<file path="src/rtl/router_pkt_src_if.sv">
// Command, payload and router-side signals of the store-and-forward packet source.
interface router_pkt_src_if;
  logic        cmd_valid;
  logic        cmd_ready;
  logic [1:0]  cmd_addr;
  logic [5:0]  cmd_len;
  logic        cmd_bad_parity;
  logic        pl_valid;
  logic        pl_ready;
  logic [7:0]  pl_data;
  logic        busy;
  logic [7:0]  data_out;
  logic        pkt_valid;
  logic        pkt_done;
  logic        cmd_err;
  logic [15:0] pkt_count;

  modport master (
    output cmd_valid, cmd_addr, cmd_len, cmd_bad_parity, pl_valid, pl_data, busy,
    input  cmd_ready, pl_ready, data_out, pkt_valid, pkt_done, cmd_err, pkt_count
  );

  modport slave (
    input  cmd_valid, cmd_addr, cmd_len, cmd_bad_parity, pl_valid, pl_data, busy,
    output cmd_ready, pl_ready, data_out, pkt_valid, pkt_done, cmd_err, pkt_count
  );
endinterface

</file>
<file path="src/rtl/router_pkt_src.sv">
// Buffers a whole payload, then replays header/payload/parity to the router at line rate.
// Router busy freezes the presented byte; a fixed idle gap separates packets.
module router_pkt_src #(
  parameter int MAX_LEN    = 63,
  parameter int GAP_CYCLES = 2
) (
  input  logic             clock,
  input  logic             resetn,
  router_pkt_src_if.slave  bus
);
  typedef enum logic [2:0] {IDLE, FILL, WAIT, HDR, PLD, PAR, GAP} state_t;

  localparam logic [3:0] GAP_LAST = 4'(GAP_CYCLES - 1);

  state_t      state, state_nx;
  logic [1:0]  addr_q, addr_nx;
  logic [5:0]  len_q, len_nx;
  logic        bad_q, bad_nx;
  logic [7:0]  par_q, par_nx;
  logic [5:0]  wr_ptr, wr_ptr_nx;
  logic [5:0]  rd_ptr, rd_ptr_nx;
  logic [3:0]  gap_cnt, gap_cnt_nx;
  logic [7:0]  dout_q, dout_nx;
  logic        vld_q, vld_nx;
  logic        done_q, done_nx;
  logic        err_q, err_nx;
  logic [15:0] cnt_q, cnt_nx;
  logic        wr_en;
  logic        cmd_hs, pl_hs;
  logic [7:0]  mem [MAX_LEN];

  assign cmd_hs = bus.cmd_valid & (state == IDLE);
  assign pl_hs  = bus.pl_valid & (state == FILL);

  always_comb begin
    state_nx   = state;
    addr_nx    = addr_q;
    len_nx     = len_q;
    bad_nx     = bad_q;
    par_nx     = par_q;
    wr_ptr_nx  = wr_ptr;
    rd_ptr_nx  = rd_ptr;
    gap_cnt_nx = gap_cnt;
    dout_nx    = dout_q;
    vld_nx     = vld_q;
    cnt_nx     = cnt_q;
    done_nx    = 1'b0;
    err_nx     = 1'b0;
    wr_en      = 1'b0;
    case (state)
      IDLE: begin
        if (cmd_hs) begin
          addr_nx = bus.cmd_addr;
          len_nx  = bus.cmd_len;
          bad_nx  = bus.cmd_bad_parity;
          if (bus.cmd_addr == 2'd3 || bus.cmd_len == 6'd0) begin
            err_nx = 1'b1;
          end else begin
            par_nx    = {bus.cmd_len, bus.cmd_addr};
            wr_ptr_nx = 6'd0;
            rd_ptr_nx = 6'd0;
            state_nx  = FILL;
          end
        end
      end
      FILL: begin
        if (pl_hs) begin
          wr_en     = 1'b1;
          par_nx    = par_q ^ bus.pl_data;
          wr_ptr_nx = wr_ptr + 6'd1;
          if (wr_ptr == len_q - 6'd1) state_nx = WAIT;
        end
      end
      WAIT: begin
        if (!bus.busy) begin
          dout_nx  = {len_q, addr_q};
          vld_nx   = 1'b1;
          state_nx = HDR;
        end
      end
      HDR: begin
        if (!bus.busy) begin
          dout_nx   = mem[0];
          rd_ptr_nx = 6'd1;
          state_nx  = PLD;
        end
      end
      PLD: begin
        // rd_ptr is the index of the next byte to load; reaching len means the last one is on the wire
        if (!bus.busy) begin
          if (rd_ptr == len_q) begin
            dout_nx  = par_q ^ {8{bad_q}};
            vld_nx   = 1'b0;
            state_nx = PAR;
          end else begin
            dout_nx   = mem[rd_ptr];
            rd_ptr_nx = rd_ptr + 6'd1;
          end
        end
      end
      PAR: begin
        if (!bus.busy) begin
          dout_nx    = 8'd0;
          done_nx    = 1'b1;
          cnt_nx     = cnt_q + 16'd1;
          gap_cnt_nx = 4'd0;
          state_nx   = GAP;
        end
      end
      GAP: begin
        if (gap_cnt == GAP_LAST) state_nx = IDLE;
        else                     gap_cnt_nx = gap_cnt + 4'd1;
      end
      default: state_nx = IDLE;
    endcase
  end

  always_ff @(posedge clock or negedge resetn) begin
    if (!resetn) begin
      state   <= IDLE;
      addr_q  <= 2'd0;
      len_q   <= 6'd0;
      bad_q   <= 1'b0;
      par_q   <= 8'd0;
      wr_ptr  <= 6'd0;
      rd_ptr  <= 6'd0;
      gap_cnt <= 4'd0;
      dout_q  <= 8'd0;
      vld_q   <= 1'b0;
      done_q  <= 1'b0;
      err_q   <= 1'b0;
      cnt_q   <= 16'd0;
    end else begin
      state   <= state_nx;
      addr_q  <= addr_nx;
      len_q   <= len_nx;
      bad_q   <= bad_nx;
      par_q   <= par_nx;
      wr_ptr  <= wr_ptr_nx;
      rd_ptr  <= rd_ptr_nx;
      gap_cnt <= gap_cnt_nx;
      dout_q  <= dout_nx;
      vld_q   <= vld_nx;
      done_q  <= done_nx;
      err_q   <= err_nx;
      cnt_q   <= cnt_nx;
    end
  end

  always_ff @(posedge clock) begin
    if (wr_en) mem[wr_ptr] <= bus.pl_data;
  end

  assign bus.cmd_ready = (state == IDLE);
  assign bus.pl_ready  = (state == FILL);
  assign bus.data_out  = dout_q;
  assign bus.pkt_valid = vld_q;
  assign bus.pkt_done  = done_q;
  assign bus.cmd_err   = err_q;
  assign bus.pkt_count = cnt_q;
endmodule

</file>
<file path="src/flat_wrapper.sv">
// flat-port wrapper written by rule: the top's interface ports become plain ports
module router_pkt_src_flat 
#(
  parameter int MAX_LEN    = 63,
  parameter int GAP_CYCLES = 2
)
  (clock, resetn, bus_cmd_valid, bus_cmd_addr, bus_cmd_len, bus_cmd_bad_parity, bus_pl_valid, bus_pl_data, bus_busy, bus_cmd_ready, bus_pl_ready, bus_data_out, bus_pkt_valid, bus_pkt_done, bus_cmd_err, bus_pkt_count);
  router_pkt_src_if bus_i ();
  input  logic clock;
  input  logic resetn;
  input wire logic [$bits(bus_i.cmd_valid)-1:0] bus_cmd_valid;
  input wire logic [$bits(bus_i.cmd_addr)-1:0] bus_cmd_addr;
  input wire logic [$bits(bus_i.cmd_len)-1:0] bus_cmd_len;
  input wire logic [$bits(bus_i.cmd_bad_parity)-1:0] bus_cmd_bad_parity;
  input wire logic [$bits(bus_i.pl_valid)-1:0] bus_pl_valid;
  input wire logic [$bits(bus_i.pl_data)-1:0] bus_pl_data;
  input wire logic [$bits(bus_i.busy)-1:0] bus_busy;
  output wire logic [$bits(bus_i.cmd_ready)-1:0] bus_cmd_ready;
  output wire logic [$bits(bus_i.pl_ready)-1:0] bus_pl_ready;
  output wire logic [$bits(bus_i.data_out)-1:0] bus_data_out;
  output wire logic [$bits(bus_i.pkt_valid)-1:0] bus_pkt_valid;
  output wire logic [$bits(bus_i.pkt_done)-1:0] bus_pkt_done;
  output wire logic [$bits(bus_i.cmd_err)-1:0] bus_cmd_err;
  output wire logic [$bits(bus_i.pkt_count)-1:0] bus_pkt_count;
  assign bus_i.cmd_valid = bus_cmd_valid;
  assign bus_i.cmd_addr = bus_cmd_addr;
  assign bus_i.cmd_len = bus_cmd_len;
  assign bus_i.cmd_bad_parity = bus_cmd_bad_parity;
  assign bus_i.pl_valid = bus_pl_valid;
  assign bus_i.pl_data = bus_pl_data;
  assign bus_i.busy = bus_busy;
  assign bus_cmd_ready = bus_i.cmd_ready;
  assign bus_pl_ready = bus_i.pl_ready;
  assign bus_data_out = bus_i.data_out;
  assign bus_pkt_valid = bus_i.pkt_valid;
  assign bus_pkt_done = bus_i.pkt_done;
  assign bus_cmd_err = bus_i.cmd_err;
  assign bus_pkt_count = bus_i.pkt_count;
  router_pkt_src #(.MAX_LEN(MAX_LEN), .GAP_CYCLES(GAP_CYCLES)) u_core (.clock(clock), .resetn(resetn), .bus(bus_i));
endmodule
</file>
<file path="config.mk">
export PLATFORM = asap7
export DESIGN_NAME = router_pkt_src_flat
export DESIGN_NICKNAME = d
export VERILOG_FILES = /design/src/rtl/router_pkt_src_if.sv /design/src/rtl/router_pkt_src.sv /design/src/flat_wrapper.sv
export SDC_FILE = /design/constraint.sdc
export NUM_CORES = 1
export LEC_CHECK = 0
export ABC_AREA = 1
export BUFFER_PORTS_ARGS = -buffer_cell BUFx3_ASAP7_75t_R
export CAP_MARGIN = 20
export CELL_PAD_IN_SITES_DETAIL_PLACEMENT = 1
export CELL_PAD_IN_SITES_GLOBAL_PLACEMENT = 1
export CORE_UTILIZATION = 46
export CORNER = BC
export CTS_BUF_LIST = BUFx4_ASAP7_75t_R BUFx8_ASAP7_75t_R
export DETAILED_ROUTE_END_ITERATION = 6
export PLACE_DENSITY = 0.77
export SYNTH_ARGS = -nofsm -noshare
export SYNTH_HDL_FRONTEND = slang
export SYNTH_SLANG_ARGS = --single-unit
</file>
<file path="constraint.sdc">
# times in ps, capacitances in fF
create_clock -name clock -period 369 [get_ports clock]
set_input_delay 36.9 -clock clock [delete_from_list [all_inputs] [get_ports clock]]
set_output_delay 36.9 -clock clock [all_outputs]
set_load 1 [all_outputs]
</file>
==> results of run 1 <==
## state kept, by name, summed over array words and instances (netlist names), 2 cells and up
signal and flops:
u_core.addr_q 2, u_core.bus.data_out 8, u_core.bus.pkt_count 16, u_core.gap_cnt 4
u_core.len_q 6, u_core.mem 504, u_core.par_q 8, u_core.rd_ptr 6
u_core.state 3, u_core.wr_ptr 6
## final timing paths
| kind | end | from | cells past startpoint |
|---|---|---|---|
| min reg2reg | u_core.mem[36][6]$_DFFE_PP_ | u_core.mem[36][6]$_DFFE_PP_ | 2 |
| max in group asynchronous | u_core.bus.pkt_count[12]$_DFFE_PN0P_ | resetn | 4 |
| min | u_core.bus.pkt_count[5]$_DFFE_PN0P_ | resetn | 3 |
| max reg2reg | u_core.mem[4][1]$_DFFE_PP_ | u_core.state[0]$_DFFE_PN0P_ | 9 |
| max | u_core.mem[4][1]$_DFFE_PP_ | u_core.state[0]$_DFFE_PN0P_ | 9 |
| min in group clock | u_core.bus.cmd_err$_DFF_PN0_ | bus_cmd_addr[1] | 4 |
## what timing repair did
item | CTS | global route
hold buffers | 33 | 1
hold endpoints to repair | 83 | 1
gates resized for setup | 0 | 0
## cell usage after synthesis (40+ instances only)
master / instances / area share
AO21x1: 249 / 0.050
OAI21x1: 270 / 0.072
OA21x2: 357 / 0.083
DFFHQNx1: 504 / 0.34
INVx1: 255 / 0.025
NOR2x1: 251 / 0.050
BUFx2: 200 / 0.033
AND3x1: 179 / 0.036
DFFASRHQNx1: 63 / 0.055
BUFx3: 41 / 0.0082
OR2x2: 49 / 0.0098
AOI21x1: 172 / 0.046
NAND2x1: 548 / 0.11
AOI211x1: 40 / 0.016
AND2x2: 122 / 0.024
## routing by layer
metal,track usage,vias up
M1,-,11200
M2,0.266,16900
M3,0.248,1351
M4,0.0208,185
M5,0.0211,0
M6,0,0
M7,0,-
## report_power, final
| group | switching (W) | total, W | leakage [nW] | internal (W) |
|---|---|---|---|---|
| clock | 0.000867 | 0.00207 | 15.3 | 0.00120 |
| sequential | 0.000428 | 0.00390 | 77.6 | 0.00347 |
| combinational | 0.00210 | 0.00382 | 212 | 0.00172 |
| total | 0.00339 | 0.00979 | 305 | 0.00639 |
## worst max-delay path, stage by stage, from the launching register on
cell	delay [ps]
DFFASRHQNx1	64
INVx2	22
NAND2x2	11
NOR2x2	14
AND2x2	19
AND3x1	19
BUFx3	42
NAND2x1	47
NAND2x1	17
OA21x2	18
## layout make-up
type | instances | area share
Clock inverter | 13 | 0.00175
Tap cell | 283 | 0.0180
Clock buffer | 109 | 0.0379
Timing Repair Buffer | 154 | 0.0309
Inverter | 259 | 0.0250
Multi-Input combinational cell | 2345 | 0.508
Tie cell | 63 | 0.00600
Sequential cell | 567 | 0.372
## logic make-up after synthesis
kind of cell              Yosys count  share of synthesized area
AOI/OAI and AO/OA                1104                      0.271
xor gates and xnor gates           40                     0.0147
other                               1                  0.0000999
and+or+nand+nor                  1201                      0.247
DFF                               567                      0.390
buffers and inverters             531                     0.0771
## metrics by stage
step / util / instance area, um^2 / hold slack [ps] / instances / setup slack (ps)
final: 0.489 / 459 / 5.45 / 3793 / 65.3
after global routing: 0.489 / 459 / 3.58 / 3793 / 59.0
after CTS: 0.488 / 459 / 0.0879 / 3791 / 68.1
after detailed placement: 0.466 / 438 / 43.9 / 3636 / 75.4
after global placement: 0.466 / 438 / 43.7 / 3636 / 83.1
after floorplan: - / 441 / 20.0 / 3506 / 138
==> impl_metrics.env, run 1 <==
export IMPL_run_status="complete, no violations"
export IMPL_hold_violations=0
export IMPL_seqCellArea_um2=171
export IMPL_critical_path_class="flip-flop to flip-flop"
export IMPL_drv_cap=0
export IMPL_port_buffers=50
export IMPL_core_area_um2=939
export IMPL_report_final_setup_viol=0
export IMPL_fin_crit_ps=304
export IMPL_cts_buffers=70
export IMPL_ys_warn_count=1
export IMPL_vias=29600
export IMPL_drt_iter0_drc=578
export IMPL_dp_hpwl_um=6650
export IMPL_p_leak_nw=305
export IMPL_drtPass1Iterations=4
export IMPL_grt_max_degree=72
export IMPL_grt_setup_unrepaired="no"
export IMPL_gp_congestion=0.593
export IMPL_postRouteAntennaNets=0
export IMPL_fin_crit_sh=0.823
export IMPL_fillers=6149
export IMPL_ir_worst_vdd_v=0.00556
export IMPL_die_w_um=32.9
export IMPL_synthesis_area_um2=438
export IMPL_layout_commonest_cell="NAND2x1"
export IMPL_start_kind="flip-flop"
export IMPL_die_area_mm2=0.00108
export IMPL_powerDensity_mw_per_mm2=21300
export IMPL_slew_headroom=0.336
export IMPL_overflow=0
export IMPL_drive_gt1_frac=0.256
export IMPL_maxSlewViolCount=0
export IMPL_clock_sinks=567
export IMPL_syn_to_final_growth_pct=4.81
export IMPL_cp_arrival_ps=365
export IMPL_totalWireLength_um=10400
export IMPL_cp_end_kind="flip-flop"
export IMPL_grt_use_total=0.115
export IMPL_cts_tree="built"
export IMPL_cts_root_buffer="BUFx8"
export IMPL_grt_pass1_wl_um=15700
export IMPL_dr_wl_m4_um=814
export IMPL_finalSetupTns_ps=0
export IMPL_critPathMaxFanout=36
export IMPL_pin_count=51
export IMPL_rows=113
export IMPL_multiInputGateArea_um2=233
export IMPL_synth_seq_cells=567
export IMPL_top_layer="M5"
export IMPL_postCtsSetupRepairBufs=0
export IMPL_m2_length_um=3960
export IMPL_htreeDepth=3
export IMPL_worstHoldPathType="primary input to asynchronous set/reset pin"
export IMPL_antenna_diode_count=0
export IMPL_clk_pin_slew_ps=12
export IMPL_grt_pass1_vias=27700
export IMPL_ys_seq_area_frac=0.390
export IMPL_most_common_layout_cells="NAND2x1, DFFHQNx1, OA21x2"
export IMPL_finalNetCount=3482
export IMPL_drc_errors=0
export IMPL_syn_inst=3444
export IMPL_wl_per_cell_um=2.73
export IMPL_start_util=0.466
export IMPL_ys_async_sr_fraction=0.111
export IMPL_max_freq_mhz=3290
export IMPL_power_w=0.00979
export IMPL_vias_per_cell=7.80
export IMPL_regToRegSetupSlack_ps=65
export IMPL_wl_m3_um=5350
export IMPL_critPathRequiredTime_ps=430
export IMPL_cts_buffer_depth=3
export IMPL_tightest_slew_ps=212
export IMPL_synthFlopType="DFFHQNx1"
export IMPL_clock_latency_ps=71
export IMPL_fp_dieH_um=32.9
export IMPL_ys_types=38
export IMPL_skew_ps=5.00
export IMPL_syn_area_per_cell_um2=0.127
(Power assumes the default switching activity.)
==> run 2: changes to the inputs <==
==> constraint.sdc (replaced) <==
# times in ps, capacitances in fF
create_clock -name clock -period 320 [get_ports clock]
set_input_delay 32 -clock clock [delete_from_list [all_inputs] [get_ports clock]]
set_output_delay 32 -clock clock [all_outputs]
set_load 1 [all_outputs]
==> run 2 against run 1 <==
Hold slack improved by 1.5 ps. Via count rose by 0.34%. Critical endpoint is now bus_pl_ready. Combinational power rose by 16%. Die area did not move. Highest routed layer unchanged. Sequential share of layout area fell by 0.15 points. Total power rose by 14%. Core utilization rose by 0.19 points. Setup slack got worse by 37 ps. Clock-buffer cell count fell by 8. Design area rose by 0.39%.
==> impl_metrics.env, run 2 (synthesized netlist as in run 1, its figures left out) <==
export IMPL_die_w_um=32.9
export IMPL_core_area_um2=939
export IMPL_largest_reg_flops=504
export IMPL_critPathMaxFanout=19
export IMPL_p_sw_frac=0.350
export IMPL_power_w=0.0112
export IMPL_overflow=0
export IMPL_skew_ps=5.73
export IMPL_gp_congestion=0.580
export IMPL_max_freq_mhz=3430
export IMPL_rr_worst_depth=9
export IMPL_timing_rr_start="u_core.state[1]$_DFFE_PN0P_"
export IMPL_tightest_slew_ps=190
export IMPL_clock_latency_ps=70
export IMPL_finalNetCount=3508
export IMPL_grt_use_total=0.116
export IMPL_m2_length_um=4120
export IMPL_fin_crit_ps=292
export IMPL_cpPeakStageDelay_ps=61
export IMPL_clockPowerShare=0.203
export IMPL_hold_violations=0
export IMPL_start_util=0.466
export IMPL_crit_path_top_delay_cell="DFFASRHQNx1"
export IMPL_cts_resized=0
export IMPL_powerDensity_mw_per_mm2=24200
export IMPL_start_kind="flip-flop"
export IMPL_path_cells="AND2x4 -> NAND2x2 -> BUFx3 -> INVx1 -> BUFx3"
export IMPL_port_buffers=50
export IMPL_critical_path_class="flip-flop to primary output"
export IMPL_postRouteAntennaNets=0
export IMPL_drtPass1Iterations=5
export IMPL_postCtsSetupRepairBufs=0
export IMPL_reg2reg_to="u_core.mem[54][6]$_DFFE_PP_"
export IMPL_layout_commonest_cell="NAND2x1"
export IMPL_vias=29700
export IMPL_drive_gt1_frac=0.260
export IMPL_rows=113
export IMPL_cts_buffers=69
export IMPL_die_area_mm2=0.00108
export IMPL_grt_pass1_vias=27900
export IMPL_htreeDepth=3
export IMPL_grt_max_degree=61
export IMPL_antenna_diode_count=0
export IMPL_critPathRequiredTime_ps=288
export IMPL_ir_worst_vdd_v=0.00642
export IMPL_instances_no_fill=3812
export IMPL_place_ws_ps=37.8
export IMPL_grt_setup_unrepaired="no"
export IMPL_totalWireLength_um=10400
export IMPL_dr_wl_m4_um=787
export IMPL_slew_headroom=0.406
export IMPL_setup_worst_path_start="u_core.state[1]$_DFFE_PN0P_"
export IMPL_top_register="u_core.mem"
export IMPL_pin_count=51
export IMPL_clk_pin_slew_ps=12
export IMPL_syn_to_final_growth_pct=5.22
export IMPL_seqPwrFrac=0.401
export IMPL_fp_dieH_um=32.9
export IMPL_cp_end_kind="primary output"
export IMPL_place_inst=3661
export IMPL_most_common_layout_cells="NAND2x1, DFFHQNx1, OA21x2"
export IMPL_combPwrFrac=0.395
export IMPL_worstHoldPathType="primary input to asynchronous set/reset pin"
export IMPL_grt_pass1_wl_um=15900
export IMPL_drc_errors=0
export IMPL_maxSlewViolCount=0
export IMPL_fin_crit_sh=0.911
export IMPL_finalSetupTns_ps=0
export IMPL_drv_cap=0
export IMPL_p_leak_nw=307
export IMPL_crit_path_frequent_cell="BUFx3"
export IMPL_cts_tree="built"
export IMPL_wl_m3_um=5310
export IMPL_run_status="complete, no violations"
export IMPL_internal_power_w=0.00726
export IMPL_cp_arrival_ps=260
export IMPL_drt_iter0_drc=546
export IMPL_setup_ws_ps=28.4
export IMPL_report_final_setup_viol=0
export IMPL_switchingPower_w=0.00391
export IMPL_cts_root_buffer="BUFx8"
export IMPL_clock_sinks=567
export IMPL_vias_per_cell=7.79
export IMPL_wl_per_cell_um=2.73
export IMPL_cts_buffer_depth=3
export IMPL_dp_hpwl_um=6820
export IMPL_regToRegSetupSlack_ps=32
-- run 2: worst max path at each step --
stage                                   to  slack, ps  cells past startpoint
2_1_floorplan  u_core.mem[41][0]$_DFFE_PP_         89                     10
3_3_place_gp   u_core.mem[18][5]$_DFFE_PP_         43                      7
3_5_place_dp   u_core.mem[18][6]$_DFFE_PP_         38                      7
4_1_cts                       bus_pl_ready         25                      5
5_1_grt                       bus_pl_ready         20                      5
6_report                      bus_pl_ready         28                      5
-- run 2: worst max-delay path, delay by kind of cell (launching register included) --
family / cells / cell delay (ps)
flops: 1 / 61
simple gates: 2 / 37
buf+inv: 3 / 85
-- run 2: metrics by stage --
stage               utilization  cell area [um^2]  hold slack, ps
floorplan                     -               441            15.1
CTS                       0.491               461           0.937
detailed placement        0.470               441            43.8
global route              0.491               461            3.48
finish                    0.491               461            6.96
global placement          0.470               441            43.8
-- run 2: metal layers --
layer / part of all wire / global-route usage / vias up
M4: 0.076 / 0.0175 / 155
M7: 0 / 0 / -
M1: - / - / 11200
M6: 0 / 0 / 0
M2: 0.40 / 0.276 / 17000
M3: 0.51 / 0.247 / 1305
M5: 0.019 / 0.0191 / 0
-- run 2: layout make-up --
cell class                      count  area (um^2)
Inverter                          259         11.5
Tap cell                          283         8.25
Multi-Input combinational cell   2345          233
Timing Repair Buffer              181         17.2
Tie cell                           63         2.76
Fill cell                        6095          478
Clock inverter                     13         1.12
Sequential cell                   567          171
Clock buffer                      101         15.9
-- run 2: power groups by stage --
stage	clock network, W	logic (W)	registers (W)
6_report	0.00227	0.00442	0.00448
5_1_grt	0.00237	0.00460	0.00452
4_1_cts	0.00228	0.00441	0.00448
3_5_place_dp	0	0.00437	0.00457
3_3_place_gp	0	0.00431	0.00456
2_1_floorplan	0	0.00387	0.00449
-- run 2: timing repair --
item | in CTS | in global routing
hold buffers | 37 | 0
hold endpoints to repair | 99 | 0
setup endpoints to repair | 0 | 0
